`config.mk`:
```
export PLATFORM = asap7
export DESIGN_NAME = gpmc_bus_bridge
export DESIGN_NICKNAME = d
export VERILOG_FILES = /design/src/rtl/gpmc_pkg.sv /design/src/rtl/gpmc_req_timer.sv /design/src/rtl/gpmc_bus_bridge.sv
export SDC_FILE = /design/constraint.sdc
export NUM_CORES = 1
export LEC_CHECK = 0
export ABC_AREA = 1
export CAP_MARGIN = 20
export CORE_UTILIZATION = 40
export CORNER = TC
export CTS_BUF_LIST = BUFx4_ASAP7_75t_R BUFx8_ASAP7_75t_R BUFx16f_ASAP7_75t_R
export CTS_CLUSTER_DIAMETER = 15
export DETAILED_ROUTE_END_ITERATION = 6
export DONT_BUFFER_PORTS = 1
export GPL_TIMING_DRIVEN = 0
export PLACE_DENSITY = 0.62
export SLEW_MARGIN = 20
export SYNTH_ARGS = -nofsm -noshare
export SYNTH_HDL_FRONTEND = slang
export SYNTH_HIERARCHICAL = 1
export SYNTH_MINIMUM_KEEP_SIZE = 0
export SYNTH_SLANG_ARGS = --single-unit
```
`constraint.sdc`:
```
# times in ps, capacitances in fF
create_clock -name GPMC_CLK -period 630 [get_ports GPMC_CLK]
set_clock_uncertainty 15 [all_clocks]
set_input_delay 31.5 -clock GPMC_CLK [delete_from_list [all_inputs] [get_ports GPMC_CLK]]
set_output_delay 31.5 -clock GPMC_CLK [all_outputs]
set_load 1 [all_outputs]
```
`src/rtl/gpmc_pkg.sv`:
```
// rtl/gpmc_pkg.sv - shared types and constants for the GPMC bus bridge
package gpmc_pkg;

  typedef enum logic [2:0] {
    IDLE,
    ADDR,
    WR,
    RD_REQ,
    RD_DATA,
    DONE,
    DRAIN
  } gpmc_state_e;

  localparam logic [15:0] READ_ERR_DATA     = 16'hDEAD;
  localparam int          DEFAULT_TIMEOUT   = 255;
  localparam int          DEFAULT_BURST_MAX = 16;

  // GPMC byte enables are active-low; the internal bus wants {hi, lo} active-high
  function automatic logic [1:0] be_from_n(input logic be1_n, input logic be0_n);
    return {~be1_n, ~be0_n};
  endfunction

endpackage

```
`src/rtl/gpmc_req_timer.sv`:
```
// rtl/gpmc_req_timer.sv - request watchdog counter with terminal-count pulse
module gpmc_req_timer #(
  parameter int TIMEOUT = 255
) (
  input  logic                          clk_i,
  input  logic                          rst_ni,
  input  logic                          en_i,
  input  logic                          load_i,
  input  logic [$clog2(TIMEOUT+1)-1:0]  load_val_i,
  input  logic                          clr_i,
  output logic                          tc_o
);

  localparam int CW = $clog2(TIMEOUT + 1);

  logic [CW-1:0] cnt_q, cnt_d;

  // Count request cycles; an ACK or an idle request resets the count
  always_comb begin
    cnt_d = cnt_q;
    if (load_i) begin
      cnt_d = load_val_i;
    end else if (clr_i || !en_i) begin
      cnt_d = '0;
    end else begin
      cnt_d = cnt_q + CW'(1);
    end
  end

  // Counter register
  always_ff @(posedge clk_i or negedge rst_ni) begin
    if (!rst_ni) begin
      cnt_q <= '0;
    end else begin
      cnt_q <= cnt_d;
    end
  end

  // Fires in the last permitted request cycle so REQ is high exactly TIMEOUT cycles
  assign tc_o = en_i && !clr_i && (cnt_q == CW'(TIMEOUT - 1));

endmodule

```
`src/rtl/gpmc_bus_bridge.sv`:
```
// rtl/gpmc_bus_bridge.sv - GPMC multiplexed host port to request/ack register bus
module gpmc_bus_bridge
  import gpmc_pkg::*;
#(
  parameter int ADDR_W    = 16,
  parameter int BURST_MAX = DEFAULT_BURST_MAX,
  parameter int TIMEOUT   = DEFAULT_TIMEOUT
) (
  input  logic              GPMC_CLK,
  input  logic              GPMC_RST_N,
  input  logic [15:0]       GPMC_AD_IN,
  output logic [15:0]       GPMC_DATA_OUT,
  input  logic              GPMC_CS,
  input  logic              GPMC_ADV,
  input  logic              GPMC_OE,
  input  logic              GPMC_WE,
  input  logic              GPMC_BE0,
  input  logic              GPMC_BE1,
  output logic              GPMC_WAIT,
  output logic              BUS_REQ,
  output logic              BUS_WE,
  output logic [ADDR_W-1:0] BUS_ADDR,
  output logic [15:0]       BUS_WDATA,
  output logic [1:0]        BUS_BE,
  input  logic              BUS_ACK,
  input  logic [15:0]       BUS_RDATA,
  output logic              ERR_TIMEOUT
);

  localparam int BEAT_W = $clog2(BURST_MAX + 1);
  localparam int TCW    = $clog2(TIMEOUT + 1);

  gpmc_state_e       state_q, state_d;
  logic [ADDR_W-1:0] addr_q, addr_d;
  logic [BEAT_W-1:0] beat_q, beat_d;
  logic              req_q, req_d;
  logic              we_q, we_d;
  logic [15:0]       wdata_q, wdata_d;
  logic [1:0]        be_q, be_d;
  logic              wait_q, wait_d;
  logic [15:0]       dout_q, dout_d;
  logic              err_q, err_d;

  logic              ack;
  logic              tmo;
  logic [BEAT_W-1:0] beat_nxt;
  logic              last_beat;

  // ACK only counts while a request is actually presented
  assign ack       = BUS_ACK & req_q;
  assign beat_nxt  = beat_q + BEAT_W'(1);
  assign last_beat = (beat_nxt == BEAT_W'(BURST_MAX));

  gpmc_req_timer #(
    .TIMEOUT (TIMEOUT)
  ) u_req_timer (
    .clk_i      (GPMC_CLK),
    .rst_ni     (GPMC_RST_N),
    .en_i       (req_q),
    .load_i     (req_d & ~req_q),
    .load_val_i (TCW'(0)),
    .clr_i      (ack),
    .tc_o       (tmo)
  );

  // Next-state and registered-output decode for the host/bus handshake
  always_comb begin
    state_d = state_q;
    addr_d  = addr_q;
    beat_d  = beat_q;
    req_d   = req_q;
    we_d    = we_q;
    wdata_d = wdata_q;
    be_d    = be_q;
    wait_d  = wait_q;
    dout_d  = dout_q;
    err_d   = err_q;

    if (GPMC_CS && state_q != IDLE && state_q != DRAIN) begin
      // Host abandoned the cycle: finish any bus request silently, then idle
      wait_d = 1'b0;
      if (req_q && !ack && !tmo) begin
        state_d = DRAIN;
      end else begin
        req_d   = 1'b0;
        state_d = IDLE;
        if (tmo) err_d = 1'b1;
      end
    end else begin
      case (state_q)
        IDLE: begin
          if (!GPMC_CS && !GPMC_ADV) begin
            addr_d  = GPMC_AD_IN[ADDR_W-1:0];
            beat_d  = '0;
            state_d = ADDR;
          end
        end
        ADDR: begin
          if (GPMC_ADV) begin
            if (!GPMC_WE) begin
              req_d   = 1'b1;
              we_d    = 1'b1;
              wait_d  = 1'b1;
              wdata_d = GPMC_AD_IN;
              be_d    = be_from_n(GPMC_BE1, GPMC_BE0);
              state_d = WR;
            end else if (!GPMC_OE) begin
              req_d   = 1'b1;
              we_d    = 1'b0;
              wait_d  = 1'b1;
              be_d    = 2'b11;
              state_d = RD_REQ;
            end
          end
        end
        WR: begin
          if (req_q) begin
            if (ack) begin
              req_d  = 1'b0;
              wait_d = 1'b0;
              addr_d = addr_q + ADDR_W'(1);
              beat_d = beat_nxt;
              if (last_beat) state_d = DONE;
            end else if (tmo) begin
              req_d   = 1'b0;
              wait_d  = 1'b0;
              err_d   = 1'b1;
              state_d = DONE;
            end
          end else if (!GPMC_WE) begin
            req_d   = 1'b1;
            wait_d  = 1'b1;
            wdata_d = GPMC_AD_IN;
            be_d    = be_from_n(GPMC_BE1, GPMC_BE0);
          end
        end
        RD_REQ: begin
          if (ack) begin
            req_d   = 1'b0;
            wait_d  = 1'b0;
            dout_d  = BUS_RDATA;
            state_d = RD_DATA;
          end else if (tmo) begin
            req_d   = 1'b0;
            wait_d  = 1'b0;
            err_d   = 1'b1;
            dout_d  = READ_ERR_DATA;
            state_d = DONE;
          end
        end
        RD_DATA: begin
          addr_d = addr_q + ADDR_W'(1);
          beat_d = beat_nxt;
          if (!last_beat && !GPMC_OE) begin
            req_d   = 1'b1;
            wait_d  = 1'b1;
            state_d = RD_REQ;
          end else begin
            state_d = DONE;
          end
        end
        DONE: begin
          wait_d = 1'b0;
        end
        DRAIN: begin
          if (ack) begin
            req_d   = 1'b0;
            state_d = IDLE;
          end else if (tmo) begin
            req_d   = 1'b0;
            err_d   = 1'b1;
            state_d = IDLE;
          end
        end
        default: state_d = IDLE;
      endcase
    end
  end

  // State and output registers; reset drops any request immediately
  always_ff @(posedge GPMC_CLK or negedge GPMC_RST_N) begin
    if (!GPMC_RST_N) begin
      state_q <= IDLE;
      addr_q  <= '0;
      beat_q  <= '0;
      req_q   <= 1'b0;
      we_q    <= 1'b0;
      wdata_q <= '0;
      be_q    <= '0;
      wait_q  <= 1'b0;
      dout_q  <= '0;
      err_q   <= 1'b0;
    end else begin
      state_q <= state_d;
      addr_q  <= addr_d;
      beat_q  <= beat_d;
      req_q   <= req_d;
      we_q    <= we_d;
      wdata_q <= wdata_d;
      be_q    <= be_d;
      wait_q  <= wait_d;
      dout_q  <= dout_d;
      err_q   <= err_d;
    end
  end

  assign GPMC_DATA_OUT = dout_q;
  assign GPMC_WAIT     = wait_q;
  assign BUS_REQ       = req_q;
  assign BUS_WE        = we_q;
  assign BUS_ADDR      = addr_q;
  assign BUS_WDATA     = wdata_q;
  assign BUS_BE        = be_q;
  assign ERR_TIMEOUT   = err_q;

endmodule
```
After elaboration in Yosys (flattened, before gate mapping)
Index checks and enable logic that the tools add are counted.
{"block": "classes", "addsub": 3, "eq_ne": 27, "mux": 68, "bitwise_logic": 6, "n_reduce_logical": 31}
{"operator": "$mux 16", "count": 8}
{"operator": "$pmux 16 s3", "count": 1}
{"operator": "$mux 3", "count": 14}
{"operator": "$pmux 16 s2", "count": 1}
{"operator": "$mux 1", "count": 28}
{"operator": "$pmux 3 s7", "count": 1}
{"operator": "$ne 3x3->1 const B", "count": 6}
{"operator": "$add 16x1->16 const B", "count": 1}
{"operator": "$mux 8", "count": 2}
{"operator": "$ne 2x2->1 const B", "count": 8}
{"operator": "$mux 5", "count": 3}
{"operator": "$pmux 5 s3", "count": 1}
{"operator": "$ne 4x4->1 const B", "count": 3}
{"operator": "$mux 2", "count": 5}
{"operator": "$reduce_and 5->1", "count": 2}
{"operator": "$eq 3x3->1 const B", "count": 3}
{"operator": "$reduce_bool 3->1", "count": 3}
{"operator": "$add 8x1->8 const B", "count": 1}
{"operator": "$eq 8x8->1 const B", "count": 1}
{"operator": "$reduce_and 4->1", "count": 2}
{"operator": "$logic_and 1x1->1", "count": 7}
{"operator": "$logic_not 1->1", "count": 7}
{"operator": "$reduce_and 7->1", "count": 1}
{"operator": "$eq 3x2->1 const B", "count": 2}
{"operator": "other kinds (18)", "count": 24}
{"block": "word_totals", "ff_bits": 70, "input_bits": 41, "output_inout_bits": 54, "word_cells": 146}

Depth between registers and ports, before layout
Gate-level depths: netlist of run 1.
{"block": "depth", "word_depth": 11, "mapped_depth": 17, "depth_no_buf": 14}

Modules after synthesis
Netlist of run 1, hierarchy kept.
{"mod": "gpmc_bus_bridge", "n_inst": 1, "cells_each": 422, "area_per_inst_um2": 55.273, "seq_area_each_um2": 23.503}
{"mod": "gpmc_req_timer", "n_inst": 1, "cells_each": 61, "area_per_inst_um2": 7.888, "seq_area_each_um2": 3.033}

Least setup slack after synthesis of run 1
Ideal clock, no wire load.
{"block": "synth_timing", "kind": "flip-flop to flip-flop", "start": "register req_q, in the netlist BUS_REQ", "end": "register u_req_timer.cnt_q[3]", "setup_ps": 18.7, "arrival_ps": 437.4, "t_required_ps": 596.3, "setup_slack_ps": 158.9, "path_stages_with_launch": 18, "path_buffers": 3, "period_less_slack_ps": 471.1, "path_cell_list": "DFFASRHQNx1 -> INVx2 -> AND2x4 -> BUFx12f -> INVx1 -> AND2x2 -> AND4x1 -> OR3x1 -> NOR2x1 -> OR4x1 -> OAI21x1 -> NOR2x1 -> BUFx6f -> INVx3 -> AND3x1 -> BUFx6f -> AND2x4 -> AO21x2"}
{"block": "synth_via", "elab_chain_cells": 11, "elab_cells_between_ends": 24, "cone_classes": "14 x mux; 3 x bitwise; 7 x reduce/logical"}
{"item": "start: declaration", "line": "gpmc_bus_bridge.sv:36", "source": "logic req_q, req_d;"}
{"item": "start signal: assignment", "line": "gpmc_bus_bridge.sv:197", "source": "req_q <= req_d;"}
{"item": "$and 1x1->1 (*)", "line": "gpmc_bus_bridge.sv:50", "source": "assign ack = BUS_ACK & req_q;"}
{"item": "net ack", "line": "gpmc_bus_bridge.sv:44", "source": "logic ack;"}
{"item": "$logic_not 1->1 (*)", "line": "gpmc_req_timer.sv:40", "source": "assign tc_o = en_i && !clr_i && (cnt_q == CW'(TIMEOUT - 1));"}
{"item": "$logic_and 1x1->1 (*) (2 in a row)", "line": "gpmc_req_timer.sv:40"}
{"item": "net tmo", "line": "gpmc_bus_bridge.sv:45", "source": "logic tmo;"}
{"item": "$mux 1", "line": "gpmc_bus_bridge.sv:124", "source": "end else if (tmo) begin"}
{"item": "$mux 1", "line": "gpmc_bus_bridge.sv:118", "source": "if (ack) begin"}
{"item": "$mux 1", "line": "gpmc_bus_bridge.sv:117", "source": "if (req_q) begin"}
{"item": "$pmux 1 s4", "line": "gpmc_bus_bridge.sv:90", "source": "case (state_q)"}
{"item": "$mux 1 (*)", "line": "gpmc_bus_bridge.sv:79", "source": "if (GPMC_CS && state_q != IDLE && state_q != DRAIN) begin"}
{"item": "$and 1x1->1 (*)", "line": "gpmc_bus_bridge.sv:60", "source": ".load_i (req_d & ~req_q),"}
{"item": "$mux 8 (*)", "line": "gpmc_req_timer.sv:21", "source": "if (load_i) begin"}
{"item": "net u_req_timer.cnt_d[3]", "line": "gpmc_req_timer.sv:16", "source": "logic [CW-1:0] cnt_q, cnt_d;"}
{"item": "end signal: assignment", "line": "gpmc_req_timer.sv:35", "source": "cnt_q <= cnt_d;"}
{"item": "end: declaration", "line": "gpmc_req_timer.sv:16"}
The timed path passes the listed nets; every way through them passes the cells marked *.
A chain may end at the register's enable or synchronous reset.

Final worst setup path of run 1
Ends and elaborated chain as after synthesis.

==> results of run 1 <==
-- layout by cell type (no fill, tap or decap), drive strengths merged --
master,n
OR2,1
BUF,137
NAND3,6
DFFASRHQN,70
OAI21,31
OR3,10
NAND2,36
AOI22,4
INV,100
TIEHI,70
AND4,2
OAI22,3
NOR3,4
OR4,4
AND3,17
AO21,60
AOI21,20
AND2,13
XOR2,2
NOR2,56
OA21,28
AO22,3
TIELO,8
-- state kept, by name (all words and copies together), names as in the netlist --
signal / cells
u_req_timer/cnt_q: 8
BUS_WDATA: 16
ERR_TIMEOUT: 1
GPMC_WAIT: 1
GPMC_DATA_OUT: 16
state_q: 3
BUS_BE: 2
beat_q: 5
BUS_WE: 1
BUS_REQ: 1
BUS_ADDR: 16
-- cells in the mapped netlist (4+ instances only) --
master / count
INVx1: 85
DFFASRHQNx1: 70
AO21x1: 58
NOR2x1: 53
NAND2x1: 35
OAI21x1: 31
OA21x2: 28
AOI21x1: 20
AND3x1: 16
AND2x2: 10
OR3x1: 10
BUFx6f: 7
INVx2: 7
NAND3x1: 6
AOI22x1: 4
OR4x1: 4
-- layout make-up --
cell class | instances | area, µm²
multi-input cells | 300 | 30.2
fillers | 830 | 76.6
well taps | 92 | 2.68
plain buffers | 14 | 1.82
inverters | 96 | 4.43
flip-flops and latches | 70 | 26.5
clock buffers | 12 | 1.37
tie cells | 78 | 3.41
clock inverters | 4 | 0.248
repair buffers | 111 | 8.30
-- where the power goes --
group          switching (mW)  internal, mW
Sequential             0.0515         0.202
Clock                  0.0463        0.0408
Combinational           0.270         0.208
Total                   0.368         0.451
-- stage by stage --
step           total power [mW]  hold WS, ps  std cells  util, %
2_1_floorplan             0.638        -4.66        558        -
3_3_place_gp              0.684        -2.40        650     44.4
3_5_place_dp              0.689        -2.30        650     44.4
4_1_cts                   0.820        0.530        775     50.7
6_report                  0.819         3.60        777     50.8
5_1_grt                   0.853       0.0143        777     50.8
-- critical path, cell delays in order (launching register included) --
cell and delay [ps]:
DFFASRHQNx1 78, INVx2 28, AND2x4 29, BUFx12f 19, INVx1 12, AND2x2 21, AND4x1 38, OR3x1 31
NOR2x1 14, OR4x1 38, OAI21x1 20, NOR2x1 16, BUFx6f 25, INVx3 9, AND3x1 27, BUFx6f 23
AND2x4 20, AO21x2 19
-- kinds of logic (layout without fill, tap and decap cells) --
group / after synthesis / after routing / share of synthesized area [%]
xor+xnor: 2 / 2 / 0.508
other cells: 3 / 78 / 0.208
buf+inv: 110 / 237 / 9.90
flops: 70 / 70 / 42.0
simple gates: 149 / 149 / 22.8
compound gates: 149 / 149 / 24.6
-- metal layers --
layer  global-route usage (%)  vias up
M1                          -     1862
M2                       18.9     2696
M3                       16.5      305
M4                       2.85       59
M5                       3.03        0
M6                          0        0
M7                          0        -
-- worst max path at each step --
stage	cells past startpoint	start	end
finish	17	BUS_REQ	u_req_timer/cnt_q[3]
global route	17	BUS_REQ	u_req_timer/cnt_q[3]
CTS	17	BUS_REQ	u_req_timer/cnt_q[3]
detailed placement	17	BUS_REQ	u_req_timer/cnt_q[3]
global placement	17	BUS_REQ	u_req_timer/cnt_q[3]
floorplan	17	BUS_REQ	u_req_timer/cnt_q[3]
==> impl_metrics.py, run 1 <==
metrics = {
    "run_status": {
        "status": "completed",
    },
    "synth": {
        "async_reset_ff_share_pct": 100,
        "seq_area_frac_synth_pct": 42.0,
        "ys_ff_latch": 70,
        "yosys.area.top_type": "DFFASRHQNx1",
        "yosysTopAreaCellShare_pct": 42.0,
        "synth_area_leaders": "DFFASRHQNx1, AO21x1, NOR2x1",
        "yosysUniqueCellTypes": 37,
        "ys_warn_count": 33,
        "synthFlopType": "DFFASRHQNx1",
        "synthCells": 483,
        "synth_area_um2": 63.2,
        "avgSynthCellArea_um2": 0.131,
    },
    "global_route": {
        "overflow": 0,
        "grt_max_degree": 71,
        "grt_usage_pct": 8.42,
        "grt_pass1_vias": 4646,
        "grt_pass1_wl_mm": 2.29,
    },
    "sta": {
        "period_minus_slack_ps": 501,
        "worstMarginPinSlew_ps": 125,
        "final_max_slew_viol_count": 0,
        "grt_setup_unrepaired": "false",
        "max_freq_ghz": 2.00,
        "setup_ws_ps": 129,
        "period_share_pct": 79.5,
        "maxSlewHeadroom_pct": 61.0,
        "fin_tns_setup_ps": 0,
        "setup_viol": 0,
        "hold_viol_final": 0,
    },
    "min_path": {
        "min_to": "GPMC_DATA_OUT[6]",
        "hp-start": "BUS_RDATA[6]",
        "hold_depth": 4,
        "min_path_type": "primary input to flop",
    },
    "floorplan": {
        "start_util_pct": 40.6,
        "die_x_um": 14.6,
        "dieArea_um2": 212,
        "design.core.area_um2": 156,
        "rows": 46,
        "die_h_um": 14.6,
        "ios": 95,
    },
    "clocking": {
        "hold_buffers": 109,
        "clk_latency_ps": 63,
        "clock-sinks": 70,
        "cts_tree": "done",
        "numCtsBuffers": 9,
        "htreeDepth": 3,
        "cts_setup_buffers": 0,
        "clk_path_buf_depth": 2,
        "clk_pin_slew_ps": 23,
        "cts_root_buf": "BUFx4",
    },
    "cells_and_area": {
        "syn2layout_area_growth_pct": 25.1,
        "final_nets": 721,
        "fin_area_um2": 79.0,
        "antennaDiodeCount": 0,
        "drive_gt1_share_pct": 29.9,
    },
    "detailed_routing": {
        "post-route-drc-count": 0,
        "routed_via_density": 6.33,
        "wl_per_cell_um": 1.84,
        "first_iter_violations": 75,
        "route.m3.wl_um": 681,
        "firstDrtPassIters": 4,
        "ant_nets": 0,
        "drt-m2-wl_um": 527,
        "m4WireLength_um": 161,
        "highest_layer": "M5",
        "wirelength_mm": 1.43,
        "vias": 4922,
    },
    "placement": {
        "dp_hpwl_mm": 1.04,
        "place_congestion": 0.564,
        "pre_cts_slack_ps": 134,
        "io_buffers": 0,
        "dpl-instance-area_um2": 69.1,
    },
    "pwr": {
        "total_leakage_power_nw": 55.5,
        "ir_drop_mv": 2.09,
        "p_per_area_mw_per_mm2": 10400,
    },
    "worst_setup_path": {
        "path_class": "flop to flop",
        "r2r_end": "u_req_timer/cnt_q[3]",
        "cp_data_arrival_time_ps": 535,
        "r2r-start": "BUS_REQ",
        "required_ps": 664,
        "end_kind": "flop",
        "cp_max_fo": 10,
        "r2r_slack_ps": 129,
        "critPathLaunchType": "flop",
        "reg2reg_depth": 17,
    },
    "run": {
        "max_cap_violations": 0,
    },
}
Note: power is estimated with default switching activity, not from simulation.
==> run 2, diff against run 1 <==
- ABC_AREA: 1 -> 0
- PLACE_DENSITY: 0.62 -> 0.64
- clock period: 630 -> 407 ps (I/O delays scaled with it)
==> impl_metrics.py, run 2 <==
metrics = {
    "clocking": {
        "htreeDepth": 3,
        "cts_tree": "done",
        "clk_path_buf_depth": 2,
        "clk_latency_ps": 64,
        "cts_root_buf": "BUFx4",
        "clk_pin_slew_ps": 23,
        "numCtsBuffers": 9,
        "clock-sinks": 70,
    },
    "synth": {
        "synth_comb_area_leader": "compound AO/OA/AOI/OAI gates",
        "synthAdderAreaFrac_pct": 0,
        "synth_area_leaders": "DFFASRHQNx1, AO21x1, INVx1",
        "avgSynthCellArea_um2": 0.134,
        "synthCells": 449,
        "ys_warn_count": 33,
        "synth-compound-area-share_pct": 26.6,
        "netlist_top_cells_count": "INVx1, DFFASRHQNx1, AO21x1, OR3x1, OA21x2",
        "synth_most_common_cell": "INVx1",
        "seq_area_frac_synth_pct": 44.0,
        "async_reset_ff_share_pct": 100,
        "synthFlopType": "DFFASRHQNx1",
        "synthXorXnorAreaFrac_pct": 0.798,
        "yosys.area.top_type": "DFFASRHQNx1",
        "synth_area_um2": 60.3,
        "yosysTopAreaCellShare_pct": 44.0,
        "yosysUniqueCellTypes": 37,
        "ys_ff_latch": 70,
        "synthSimpleGateAreaFrac_pct": 19.3,
    },
    "cells_and_area": {
        "final_nets": 734,
        "stdcell_count": 788,
        "final_core_util_pct": 54.1,
        "final_cell_mix": "BUFx2, DFFASRHQNx1, TIEHIx1, INVx1, AO21x1",
        "drive_gt1_share_pct": 40.4,
        "antennaDiodeCount": 0,
        "layout_commonest_cell": "BUFx2",
        "syn2layout_area_growth_pct": 33.1,
        "fin_area_um2": 80.2,
    },
    "placement": {
        "place_congestion": 0.565,
        "placedCellCount": 614,
        "pre_cts_slack_ps": -25.3,
        "dp_hpwl_um": 989,
        "dpl-instance-area_um2": 66.4,
        "io_buffers": 0,
    },
    "sta": {
        "worstMarginPinSlew_ps": 118,
        "whs_ps": 3.31,
        "period_share_pct": 97.9,
        "setup_viol": 0,
        "hold_viol_final": 0,
        "maxSlewHeadroom_pct": 63.1,
        "final_max_slew_viol_count": 0,
        "setup_ws_ps": 8.50,
        "fin_tns_setup_ps": 0,
        "period_minus_slack_ps": 398,
        "max_freq_ghz": 2.51,
    },
    "global_route": {
        "grt_pass1_vias": 4876,
        "overflow": 0,
        "grt_pass1_wl_mm": 2.37,
        "grt_usage_pct": 8.92,
        "grt_max_degree": 71,
    },
    "floorplan": {
        "ios": 95,
        "design.core.area_um2": 148,
        "start_util_pct": 40.6,
        "rows": 45,
        "dieArea_um2": 204,
        "die_h_um": 14.3,
        "die_x_um": 14.3,
    },
    "worst_setup_path": {
        "reg2reg_depth": 13,
        "cp_max_fo": 8,
        "cp_data_arrival_time_ps": 430,
        "path_class": "flop to flop",
        "required_ps": 438,
        "r2r-start": "BUS_REQ",
        "r2r_end": "u_req_timer/cnt_q[2]",
        "r2r_slack_ps": 9,
        "end_kind": "flop",
        "critPathLaunchType": "flop",
    },
    "detailed_routing": {
        "wirelength_mm": 1.52,
        "first_iter_violations": 107,
        "vias": 5326,
        "post-route-drc-count": 0,
        "routed_via_density": 6.76,
        "ant_nets": 0,
        "wl_per_cell_um": 1.93,
        "firstDrtPassIters": 4,
    },
    "run_status": {
        "status": "completed",
    },
    "run": {
        "max_cap_violations": 0,
    },
    "min_path": {
        "hp-start": "GPMC_AD_IN[0]",
        "min_path_type": "primary input to flop",
        "hold_depth": 4,
        "min_to": "BUS_ADDR[0]",
    },
    "pwr": {
        "ir_drop_mv": 3.56,
        "p_per_area_mw_per_mm2": 15400,
        "total_leakage_power_nw": 57.2,
        "power_mw": 1.24,
    },
}
run 2: how the worst max path moves through the flow:
stage | start | to | slack (ps)
final | BUS_REQ | u_req_timer/cnt_q[2] | 9
after global routing | BUS_REQ | GPMC_DATA_OUT[10] | -0.3
after CTS | BUS_REQ | u_req_timer/cnt_q[6] | 2
after detailed placement | BUS_REQ | u_req_timer/cnt_q[6] | -25
after global placement | BUS_REQ | u_req_timer/cnt_q[6] | -24
after floorplan | BUS_REQ | u_req_timer/cnt_q[6] | 7
run 2: layout make-up:
cell class	instances	area, µm²
Buffer	26	2.35
Tap cell	90	2.62
Timing Repair inverter	1	0.0875
Fill cell	756	68.1
Clock inverter	5	0.394
Sequential cell	70	26.5
Inverter	72	3.30
Tie cell	78	3.41
Timing Repair Buffer	157	11.8
Multi-Input combinational cell	278	28.4
Clock buffer	11	1.27
run 2: kinds of logic after synthesis:
group / Yosys count
buf+inv: 98
xor+xnor: 3
simple gates: 126
compound gates: 149
flops: 70
other cells: 3
run 2: what timing repair did:
| action | in CTS | in global routing |
|---|---|---|
| setup endpoints to repair | 18 | 18 |
| gates cloned | 0 | 1 |
| hold buffers | 127 | 20 |
| pin swaps | 2 | 5 |
| setup buffers | 3 | 7 |
| hold endpoints to repair | 134 | 14 |
run 2: routing by layer:
metal / vias to the layer above / GRT usage, % / wire length (µm)
M1: 1964 / - / -
M2: 2875 / 19.7 / 530
M3: 400 / 17.8 / 754
M4: 87 / 2.31 / 149
M5: 0 / 3.83 / 85
M6: 0 / 0 / 0
M7: - / 0 / 0
run 2: where the power goes:
group,internal (mW),switching (mW)
Clock,0.0611,0.0759
Combinational,0.359,0.375
Sequential,0.310,0.0585
Total,0.730,0.509
run 2: critical path: stages (launching register included):
cell and delay, ps:
DFFASRHQNx1 61, BUFx6f 23, INVx8 9, NAND2x2 16, INVx4 12, OR5x1 46, NOR2x1 24, OR3x1 22
OA21x2 22, NOR2x1 9, OR4x1 41, AND3x4 30, NOR3x2 18, AO32x1 30
==> run 3, diff against run 2 <==
- CORE_ASPECT_RATIO: not set -> 2
==> impl_metrics.py, run 3 (synthesis gave the netlist of run 2 again) <==
metrics = {
    "run": {
        "max_cap_violations": 0,
    },
    "global_route": {
        "overflow": 0,
        "grt_pass1_vias": 5058,
        "grt_usage_pct": 9.65,
        "grt_max_degree": 71,
        "grt_pass1_wl_mm": 2.50,
    },
    "worst_setup_path": {
        "required_ps": 438,
        "path_class": "flop to flop",
        "slowest_delay_ps": 62,
        "r2r_slack_ps": 10,
        "critPathLaunchType": "flop",
        "end_kind": "flop",
        "cpLargestDelayFamily": "simple AND/OR/NAND/NOR gates",
        "crit_path_frequent_cell": "NOR2x1",
        "reg2reg_depth": 13,
        "crit_cells": 13,
        "r2r-start": "BUS_REQ",
        "cp_max_fo": 8,
        "cp_num_buf_inv": 3,
        "crit_slowest_cell": "DFFASRHQNx1",
        "crit_path_cell_trace": "BUFx6f -> INVx8 -> NAND2x2 -> INVx4 -> OR5x1 -> NOR2x1 -> OR3x1 -> OA21x2 -> NOR2x1 -> OR4x1 -> AND3x4 -> NOR3x2 -> AO32x1",
        "r2r_end": "u_req_timer/cnt_q[3]",
        "cp_data_arrival_time_ps": 428,
    },
    "clocking": {
        "clk_path_buf_depth": 2,
        "htreeDepth": 3,
        "numCtsBuffers": 9,
        "cts_tree": "done",
        "cts_root_buf": "BUFx4",
        "clk_latency_ps": 65,
        "clk_pin_slew_ps": 22,
        "clock-sinks": 70,
    },
    "min_path": {
        "min_to": "BUS_ADDR[2]",
        "hold_depth": 4,
        "min_path_type": "primary input to flop",
        "hp-start": "GPMC_AD_IN[2]",
    },
    "sta": {
        "max_freq_ghz": 2.52,
        "period_share_pct": 97.5,
        "hold_viol_final": 0,
        "period_minus_slack_ps": 397,
        "setup_viol": 0,
        "maxSlewHeadroom_pct": 60.8,
        "setup_ws_ps": 10.0,
        "worstMarginPinSlew_ps": 126,
        "grt_setup_unrepaired": "false",
        "final_max_slew_viol_count": 0,
    },
    "floorplan": {
        "ios": 95,
        "die_x_um": 10.7,
        "design.core.area_um2": 147,
        "die_h_um": 19.4,
        "start_util_pct": 41.0,
        "rows": 63,
        "dieArea_um2": 207,
    },
    "run_status": {
        "status": "completed",
    },
    "cells_and_area": {
        "fillers": 812,
        "antennaDiodeCount": 0,
        "seq_area_um2": 26.5,
        "layout_commonest_cell": "BUFx2",
        "syn2layout_area_growth_pct": 33.8,
        "final_nets": 728,
        "drive_gt1_share_pct": 40.0,
        "multi_input_area_um2": 28.5,
        "final_core_util_pct": 54.9,
        "final_cell_mix": "BUFx2, DFFASRHQNx1, TIEHIx1, INVx1, AO21x1",
    },
    "pwr": {
        "total_leakage_power_nw": 56.4,
        "p_per_area_mw_per_mm2": 15300,
        "ir_drop_mv": 4.29,
    },
    "detailed_routing": {
        "vias": 5182,
        "firstDrtPassIters": 4,
        "routed_via_density": 6.33,
        "first_iter_violations": 115,
        "post-route-drc-count": 0,
        "m4WireLength_um": 133,
        "drt-m2-wl_um": 453,
        "wl_per_cell_um": 1.99,
        "ant_nets": 0,
        "route.m3.wl_um": 978,
        "wirelength_mm": 1.63,
    },
    "placement": {
        "dp_hpwl_mm": 1.12,
        "pre_cts_slack_ps": -31.7,
        "io_buffers": 0,
        "place_congestion": 0.551,
    },
}
run 3: changes by cell type in the layout (fill, tap and decap cells not counted):
cell	change
BUFx4	+2
INVx5	-1
OR5x1	-1
BUFx2	-2
BUFx3	-4
INVx4	+1
OR5x2	+1
BUFx8	-1
INVx6	-1
run 3: power by group:
group / total, mW / switching (mW) / internal (mW)
Sequential: 0.370 / 0.0599 / 0.310
Combinational: 0.734 / 0.379 / 0.355
Clock: 0.133 / 0.0737 / 0.0594
Total: 1.24 / 0.513 / 0.724
run 3: cell type report:
| class | instances | area share [%] |
|---|---|---|
| Buffer | 26 | 2.93 |
| Clock buffer | 12 | 1.61 |
| Clock inverter | 4 | 0.325 |
| Inverter | 72 | 4.08 |
| Multi-Input combinational cell | 278 | 35.3 |
| Sequential cell | 70 | 32.9 |
| Tap cell | 126 | 4.55 |
| Tie cell | 78 | 4.23 |
| Timing Repair Buffer | 151 | 14.0 |
| Timing Repair inverter | 1 | 0.108 |
run 3: worst register-to-register path: stages, from the launching register on:
cell	delay, ps
DFFASRHQNx1	62
BUFx6f	25
INVx8	10
NAND2x2	19
INVx4	10
OR5x1	44
NOR2x1	22
OR3x1	21
OA21x2	22
NOR2x1	9
OR4x1	43
AND3x4	30
NOR3x2	20
AO32x1	29
run 3: worst max-delay path by stage:
stage / to / slack, ps / start
after global routing: u_req_timer/cnt_q[6] / 2 / BUS_REQ
after detailed placement: u_req_timer/cnt_q[3] / -32 / BUS_REQ
after floorplan: u_req_timer/cnt_q[6] / 7 / BUS_REQ
final: u_req_timer/cnt_q[3] / 10 / BUS_REQ
after CTS: u_req_timer/cnt_q[3] / 3 / BUS_REQ
after global placement: u_req_timer/cnt_q[6] / -30 / BUS_REQ
run 3: per-stage QoR:
| stage | hold slack [ps] | setup TNS, ps | cell area, µm² | instances | power, mW |
|---|---|---|---|---|---|
| floorplan | -15.8 | 0 | 63.8 | 524 | 0.915 |
| global placement | -14.7 | -379 | 67.4 | 650 | 0.990 |
| detailed placement | -14.6 | -394 | 67.4 | 650 | 1.00 |
| CTS | -18.8 | 0 | 79.6 | 805 | 1.22 |
| global route | 0.751 | 0 | 80.7 | 818 | 1.28 |
| finish | 4.35 | 0 | 80.7 | 818 | 1.24 |
run 3: timing repair:
action | in CTS | in global routing
setup buffers | 3 | 2
pin swaps | 2 | 8
cloned | 0 | 1
hold buffers | 136 | 10
setup endpoints to repair | 23 | 24
hold endpoints to repair | 126 | 18
run 3: per-layer routing:
layer / vias up / share of wire [%] / global-route usage, %
M1: 1952 / - / -
M2: 2862 / 28 / 16.2
M3: 306 / 60 / 24.1
M4: 62 / 8.2 / 2.61
M5: 0 / 3.9 / 3.18
M6: 0 / 0 / 0
M7: - / 0 / 0
